`src/rtl/controle_reprodutor_if.sv`:
```
// Command pulses and player status between the pulse-generation stage,
// the playback controller and the display/audio logic.
// slave  : used by the playback controller (consumes pulses, drives status)
// master : used by whoever drives pulses and watches status
`timescale 1ns/1ps
interface controle_reprodutor_if #(
   parameter int LARGURA_FAIXA = 3,
   parameter int LARGURA_TEMPO = 8
);
   logic                     play_pulso_L;
   logic                     selecao_pulso_L;
   logic                     stop_pulso_L;
   logic                     mute_pulso_R;
   logic                     play_pulso_R;
   logic                     selecao_pulso_R;
   logic                     stop_pulso_R;
   logic [1:0]               estado;
   logic [LARGURA_FAIXA-1:0] faixa;
   logic                     mute;
   logic [LARGURA_TEMPO-1:0] tempo_seg;
   logic                     led_tocando;
   logic                     fim_faixa;

   modport master (
      output play_pulso_L, selecao_pulso_L, stop_pulso_L,
      output mute_pulso_R, play_pulso_R, selecao_pulso_R, stop_pulso_R,
      input  estado, faixa, mute, tempo_seg, led_tocando, fim_faixa
   );

   modport slave (
      input  play_pulso_L, selecao_pulso_L, stop_pulso_L,
      input  mute_pulso_R, play_pulso_R, selecao_pulso_R, stop_pulso_R,
      output estado, faixa, mute, tempo_seg, led_tocando, fim_faixa
   );
endinterface

```
`src/rtl/controle_reprodutor.sv`:
```
// Playback control FSM: PARADO / TOCANDO / PAUSADO, current track, mute
// flag and elapsed-seconds counter driven by single-cycle command pulses.
// Optional feature macro: AUTO_AVANCO_EN -- when defined, the track ends
// automatically after DUR_FAIXA_S seconds (advance, or stop after the last).
// All outputs are registered.
`timescale 1ns/1ps
module controle_reprodutor #(
   parameter int N_FAIXAS      = 8,
   parameter int LARGURA_FAIXA = 3,
   parameter int CLK_HZ        = 50000000,
   parameter int LARGURA_TEMPO = 8,
   parameter int DUR_FAIXA_S   = 180
) (
   input  logic                  clock_in,
   input  logic                  reset_n,
   controle_reprodutor_if.slave  bus
);

   typedef enum logic [1:0] {
      PARADO  = 2'b00,
      TOCANDO = 2'b01,
      PAUSADO = 2'b10
   } estado_t;

   localparam int LARGURA_PRESC = (CLK_HZ > 1) ? $clog2(CLK_HZ) : 1;
   localparam logic [LARGURA_PRESC-1:0] PRESC_MAX    = LARGURA_PRESC'(CLK_HZ - 1);
   localparam logic [LARGURA_FAIXA-1:0] FAIXA_ULTIMA = LARGURA_FAIXA'(N_FAIXAS - 1);
   localparam logic [LARGURA_TEMPO-1:0] TEMPO_SAT    = '1;
`ifdef AUTO_AVANCO_EN
   localparam logic [LARGURA_TEMPO-1:0] TEMPO_FIM    = LARGURA_TEMPO'(DUR_FAIXA_S - 1);
`endif

   // Elaboration-time sanity checks on the configuration.
   if ((1 << LARGURA_FAIXA) < N_FAIXAS) begin : g_faixa_estreita
      $error("LARGURA_FAIXA too narrow for N_FAIXAS");
   end
   if (DUR_FAIXA_S < 1 || DUR_FAIXA_S > (1 << LARGURA_TEMPO) - 1) begin : g_dur_invalida
      $error("DUR_FAIXA_S out of range for LARGURA_TEMPO");
   end

   estado_t                  estado_q, estado_d;
   logic [LARGURA_FAIXA-1:0] faixa_q, faixa_d;
   logic                     mute_q, mute_d;
   logic [LARGURA_TEMPO-1:0] tempo_q, tempo_d;
   logic [LARGURA_PRESC-1:0] presc_q, presc_d;
   logic                     led_q, led_d;
   logic                     fim_q, fim_d;

   logic                     play;
   logic                     stop;
   logic                     selecao;
   logic                     tick;
   logic [LARGURA_FAIXA-1:0] faixa_prox;

   // Merge local/remote pulses, detect the prescaler wrap, next track index.
   always_comb begin
      play       = bus.play_pulso_L    | bus.play_pulso_R;
      stop       = bus.stop_pulso_L    | bus.stop_pulso_R;
      selecao    = bus.selecao_pulso_L | bus.selecao_pulso_R;
      tick       = (presc_q == PRESC_MAX);
      faixa_prox = (faixa_q == FAIXA_ULTIMA) ? '0 : faixa_q + 1'b1;
   end

   // Next-state logic: stop > play > selecao; idle cycles in TOCANDO count time.
   always_comb begin
      estado_d = estado_q;
      faixa_d  = faixa_q;
      tempo_d  = tempo_q;
      presc_d  = presc_q;
      fim_d    = 1'b0;
      mute_d   = mute_q ^ bus.mute_pulso_R;

      case (estado_q)
         PARADO: begin
            if (stop) begin
               estado_d = PARADO;
            end else if (play) begin
               estado_d = TOCANDO;
               tempo_d  = '0;
               presc_d  = '0;
            end else if (selecao) begin
               faixa_d  = faixa_prox;
            end
         end

         TOCANDO: begin
            if (stop) begin
               estado_d = PARADO;
               tempo_d  = '0;
               presc_d  = '0;
            end else if (play) begin
               // Pause freezes prescaler; a tick due this cycle is deferred.
               estado_d = PAUSADO;
            end else if (selecao) begin
               faixa_d  = faixa_prox;
               tempo_d  = '0;
               presc_d  = '0;
            end else if (tick) begin
               presc_d  = '0;
`ifdef AUTO_AVANCO_EN
               if (tempo_q == TEMPO_FIM) begin
                  tempo_d = '0;
                  fim_d   = 1'b1;
                  if (faixa_q == FAIXA_ULTIMA) begin
                     faixa_d  = '0;
                     estado_d = PARADO;
                  end else begin
                     faixa_d  = faixa_prox;
                  end
               end else if (tempo_q != TEMPO_SAT) begin
                  tempo_d = tempo_q + 1'b1;
               end
`else
               if (tempo_q != TEMPO_SAT) begin
                  tempo_d = tempo_q + 1'b1;
               end
`endif
            end else begin
               presc_d  = presc_q + 1'b1;
            end
         end

         PAUSADO: begin
            if (stop) begin
               estado_d = PARADO;
               tempo_d  = '0;
               presc_d  = '0;
            end else if (play) begin
               estado_d = TOCANDO;
            end else if (selecao) begin
               faixa_d  = faixa_prox;
               tempo_d  = '0;
               presc_d  = '0;
            end
         end

         default: begin
            estado_d = PARADO;
            tempo_d  = '0;
            presc_d  = '0;
         end
      endcase

      led_d = (estado_d == TOCANDO);
   end

   // State register with synchronous active-low reset.
   always_ff @(posedge clock_in) begin
      if (!reset_n) begin
         estado_q <= PARADO;
         faixa_q  <= '0;
         mute_q   <= 1'b0;
         tempo_q  <= '0;
         presc_q  <= '0;
         led_q    <= 1'b0;
         fim_q    <= 1'b0;
      end else begin
         estado_q <= estado_d;
         faixa_q  <= faixa_d;
         mute_q   <= mute_d;
         tempo_q  <= tempo_d;
         presc_q  <= presc_d;
         led_q    <= led_d;
         fim_q    <= fim_d;
      end
   end

   assign bus.estado      = estado_q;
   assign bus.faixa       = faixa_q;
   assign bus.mute        = mute_q;
   assign bus.tempo_seg   = tempo_q;
   assign bus.led_tocando = led_q;
   assign bus.fim_faixa   = fim_q;

endmodule

```
`src/flat_wrapper.sv`:
```
// flat-port wrapper written by rule: the top's interface ports become plain ports
module controle_reprodutor_flat 
#(
   parameter int N_FAIXAS      = 8,
   parameter int LARGURA_FAIXA = 3,
   parameter int CLK_HZ        = 50000000,
   parameter int LARGURA_TEMPO = 8,
   parameter int DUR_FAIXA_S   = 180
)
  (clock_in, reset_n, bus_play_pulso_L, bus_selecao_pulso_L, bus_stop_pulso_L, bus_mute_pulso_R, bus_play_pulso_R, bus_selecao_pulso_R, bus_stop_pulso_R, bus_estado, bus_faixa, bus_mute, bus_tempo_seg, bus_led_tocando, bus_fim_faixa);
  controle_reprodutor_if #(.LARGURA_FAIXA(LARGURA_FAIXA), .LARGURA_TEMPO(LARGURA_TEMPO)) bus_i ();
  input  logic clock_in;
  input  logic reset_n;
  input wire logic [$bits(bus_i.play_pulso_L)-1:0] bus_play_pulso_L;
  input wire logic [$bits(bus_i.selecao_pulso_L)-1:0] bus_selecao_pulso_L;
  input wire logic [$bits(bus_i.stop_pulso_L)-1:0] bus_stop_pulso_L;
  input wire logic [$bits(bus_i.mute_pulso_R)-1:0] bus_mute_pulso_R;
  input wire logic [$bits(bus_i.play_pulso_R)-1:0] bus_play_pulso_R;
  input wire logic [$bits(bus_i.selecao_pulso_R)-1:0] bus_selecao_pulso_R;
  input wire logic [$bits(bus_i.stop_pulso_R)-1:0] bus_stop_pulso_R;
  output wire logic [$bits(bus_i.estado)-1:0] bus_estado;
  output wire logic [$bits(bus_i.faixa)-1:0] bus_faixa;
  output wire logic [$bits(bus_i.mute)-1:0] bus_mute;
  output wire logic [$bits(bus_i.tempo_seg)-1:0] bus_tempo_seg;
  output wire logic [$bits(bus_i.led_tocando)-1:0] bus_led_tocando;
  output wire logic [$bits(bus_i.fim_faixa)-1:0] bus_fim_faixa;
  assign bus_i.play_pulso_L = bus_play_pulso_L;
  assign bus_i.selecao_pulso_L = bus_selecao_pulso_L;
  assign bus_i.stop_pulso_L = bus_stop_pulso_L;
  assign bus_i.mute_pulso_R = bus_mute_pulso_R;
  assign bus_i.play_pulso_R = bus_play_pulso_R;
  assign bus_i.selecao_pulso_R = bus_selecao_pulso_R;
  assign bus_i.stop_pulso_R = bus_stop_pulso_R;
  assign bus_estado = bus_i.estado;
  assign bus_faixa = bus_i.faixa;
  assign bus_mute = bus_i.mute;
  assign bus_tempo_seg = bus_i.tempo_seg;
  assign bus_led_tocando = bus_i.led_tocando;
  assign bus_fim_faixa = bus_i.fim_faixa;
  controle_reprodutor #(.N_FAIXAS(N_FAIXAS), .LARGURA_FAIXA(LARGURA_FAIXA), .CLK_HZ(CLK_HZ), .LARGURA_TEMPO(LARGURA_TEMPO), .DUR_FAIXA_S(DUR_FAIXA_S)) u_core (.clock_in(clock_in), .reset_n(reset_n), .bus(bus_i));
endmodule
```
`config.mk`:
```
export PLATFORM = ihp-sg13g2
export DESIGN_NAME = controle_reprodutor_flat
export DESIGN_NICKNAME = d
export VERILOG_FILES = /design/src/rtl/controle_reprodutor_if.sv /design/src/rtl/controle_reprodutor.sv /design/src/flat_wrapper.sv
export SDC_FILE = /design/constraint.sdc
export NUM_CORES = 1
export LEC_CHECK = 0
export ABC_CLOCK_PERIOD_IN_PS = 3000
export BUFFER_PORTS_ARGS = -buffer_cell sg13g2_buf_1
export CORE_ASPECT_RATIO = 1.5
export CORE_UTILIZATION = 63
export DETAILED_ROUTE_END_ITERATION = 16
export GPL_ROUTABILITY_DRIVEN = 0
export PLACE_DENSITY = 0.87
export SETUP_SLACK_MARGIN = 0.2
export SYNTH_ARGS = -nofsm -noshare
export SYNTH_HDL_FRONTEND = slang
export SYNTH_SLANG_ARGS = --single-unit
```
`constraint.sdc`:
```
create_clock -name clock_in -period 3 [get_ports clock_in]
set_input_delay 0.6 -clock clock_in [delete_from_list [all_inputs] [get_ports clock_in]]
set_output_delay 0.6 -clock clock_in [all_outputs]
set_load 0.005 [all_outputs]
```
==> flow_summary_export.csv <==
group,metric,value,unit
critical_path,cp-end-kind,"flip-flop",
yosys,synth_cells,248,
place,placedInstanceArea,4410,um2
timing,fin_crit,2.03,ns
timing,drv_slew,0,
route,wl_metal3,2130,um
finish,layout.cells.non_filler,317,
route,first_pass_iters,4,
clock_network,holdBufCountCts,0,
route,finalWirelength,6350,um
timing,setup_violations,0,
critical_path,crit_fanout,8,
yosys,ys_ff_latch,40,
place,dp.cells,308,
global_routing,grt_pass1_wl,11000,um
critical_path,r2r_start,"u_core.bus.estado[0]",
critical_path,critPathLaunchType,"primary input",
global_routing,grt_start_max_net_pins,9,
timing,slew_headroom,86.3,%
critical_path,critical_path_arrival,2.13,ns
yosys,ys_warn_count,1,
yosys,synth_top_area_share,49.2,%
timing,fin_crit_sh,67.8,%
power_and_ir_drop,p_leak,0.111,uW
yosys,ys.flop_type,"dfrbpq_1",
timing,hold_viol_final,0,
route,metal4WireLength,299,um
clock_network,post_cts_resized,0,
global_routing,grt.total_usage,7.42,%
timing,fmax,492,MHz
yosys,yosys.area.top_type,"dfrbpq_1",
timing,hold-worst-slack,0.315,ns
route,avgViaCountPerCell,5.86,
route,num_vias,1857,
critical_path,crit_path_end,"u_core.presc_q[22]",
die,die_w,99.9,um
critical_path,path_class,"in2reg",
critical_path,critPathRequiredTime,3.09,ns
clock_network,postCtsSetupBuffers,0,
critical_path,startpoint,"bus_stop_pulso_L",
clock_network,clkSinkCount,40,
finish,syn_to_final_growth,14.1,%
finish,fin_nets,328,
clock_network,cts_tree,"built",
route,drc,0,
yosys,synthTopCellsByArea,"dfrbpq_1 49%, nor2_1 8.8%, xor2_1 7.3%",
finish,diodes,0,
clock_network,h-tree-depth,3,
global_routing,grt_pass1_vias,1875,
critical_path,rrSetupSlack,1.26,ns
timing,finalSetupTns,0,ns
critical_path,regToRegEndpoint,"u_core.presc_q[15]",
place,dp_hpwl,5010,um
die,core_area,6080,um2
critical_path,reg2reg_depth,6,
clock_network,clk_pin_slew,0.04,ns
finish,drive_above_1_share,3.15,%
route,wl_per_cell,20.0,um
timing,drv_fanout,0,
route,wl_metal2,3920,um
route,drtAntennaViolNets,0,
finish,final_util,74.7,%
power_and_ir_drop,ir_drop,0.0100,V
clock_network,clk_path_buf_depth,2,
die,die_area,13200,um2
route,drt_first_iter_violations,93,
global_routing,gr-total-overflow,0,
finish,design_area,4540,um2
outcome,status,"finished, final reports clean",
clock_network,cts_root_buf,"buf_4",
yosys,synthesis.area,3980,um2
yosys,yosys-top-cells-count,"48 x nor2_1, 40 x dfrbpq_1, 20 x xor2_1",
die,boundaryPins,25,
timing,finClkSkew,0.00364,ns
global_routing,antenna_found_initial,0,
timing,tightest_slew,0.342,ns
yosys,ys_seq_area_share,49.2,%
die,placementRows,25,
die,initial_core_util,65.5,%
die,chipHeight,132,um
job,maxCapViolations,0,
timing,rsz0062_at_grt,"false",
die,n_tap_cell,0,
place,port_buffers,23,
worst_hold_path,hold_class,"reg2reg",
power_and_ir_drop,powerDensity,217,nW/um2
yosys,post-synth-top-count-cell,"nor2_1",
yosys,ys_types,28,
yosys,synth_area_per_cell,16.0,um2
clock_network,cts_made_buffers,9,
clock_network,insertion_delay,0.22,ns
## area by class of cell
type                    count  area, um2
flip-flops and latches     40       1960
inverters                  11       59.9
multi-input cells         184       1860
fillers                   280       1540
clock buffers               9        131
tie cells                  41        298
repair buffers             32        232
## per-layer routing
metal / track usage (%) / vias to the layer above
Metal1: - / 982
Metal3: 8.69 / 58
Metal2: 22.0 / 815
Metal4: 0.321 / 2
Metal5: 0 / -
## where the power goes
part | switching (uW) | total, uW | internal (uW)
Sequential | 1.40 | 724 | 723
Combinational | 29.6 | 39.7 | 10.1
Clock | 111 | 221 | 110
Total | 142 | 984 | 843
## cell families (layout without fill, tap and decap cells)
| logic type | after synthesis | after routing | share of synthesized area [%] |
|---|---|---|---|
| and+or+nand+nor | 133 | 133 | 29.8 |
| AOI/OAI and AO/OA | 21 | 21 | 5.56 |
| other | 2 | 41 | 0.365 |
| DFF | 40 | 40 | 49.2 |
| muxes | 5 | 5 | 2.28 |
| buffers and inverters | 22 | 52 | 3.60 |
| xor gates and xnor gates | 25 | 25 | 9.12 |
## metrics by stage
stage          power, uW  worst slack [ns]
2_1_floorplan        760              1.28
3_3_place_gp         770             0.805
3_5_place_dp         771             0.757
4_1_cts              989             0.990
5_1_grt             1010             0.748
6_report             984             0.966
## worst min-delay path by stage
stage | from | endpoint | slack (ns) | cells after the start
detailed placement | u_core.presc_q[15] | u_core.presc_q[15] | 0.31 | 2
CTS | u_core.presc_q[15] | u_core.presc_q[15] | 0.32 | 2
floorplan | u_core.presc_q[15] | u_core.presc_q[15] | 0.28 | 2
finish | u_core.presc_q[15] | u_core.presc_q[15] | 0.31 | 2
global placement | u_core.presc_q[15] | u_core.presc_q[15] | 0.30 | 2
global route | u_core.presc_q[15] | u_core.presc_q[15] | 0.34 | 2
## critical path, cell delays in order
cell and delay, ns:
buf_1 0.06, nor2_1 0.21, a21oi_1 0.15, a221oi_1 0.19, buf_1 0.21, buf_1 0.18
buf_1 0.19, nand4_1 0.15, xor2_1 0.13, nor2_1 0.06
## layout by cell type, fill, tap and decap left out, types with 6 or more instances in the layout
cell type / count
nor2_1: 48
dfrbpq_1: 40
tiehi: 40
buf_1: 32
xor2_1: 20
nand4_1: 18
nand3_1: 17
nand2_1: 16
inv_1: 11
buf_4: 9
and2_1: 8
a21oi_1: 7
o21ai_1: 6
## registers in the layout (all words and copies together) (netlist names)
register / cells
u_core.bus.mute: 1
u_core.bus.estado: 2
u_core.bus.faixa: 3
u_core.bus.tempo_seg: 8
u_core.presc_q: 26
No activity file was read; power rests on OpenSTA's default activity.
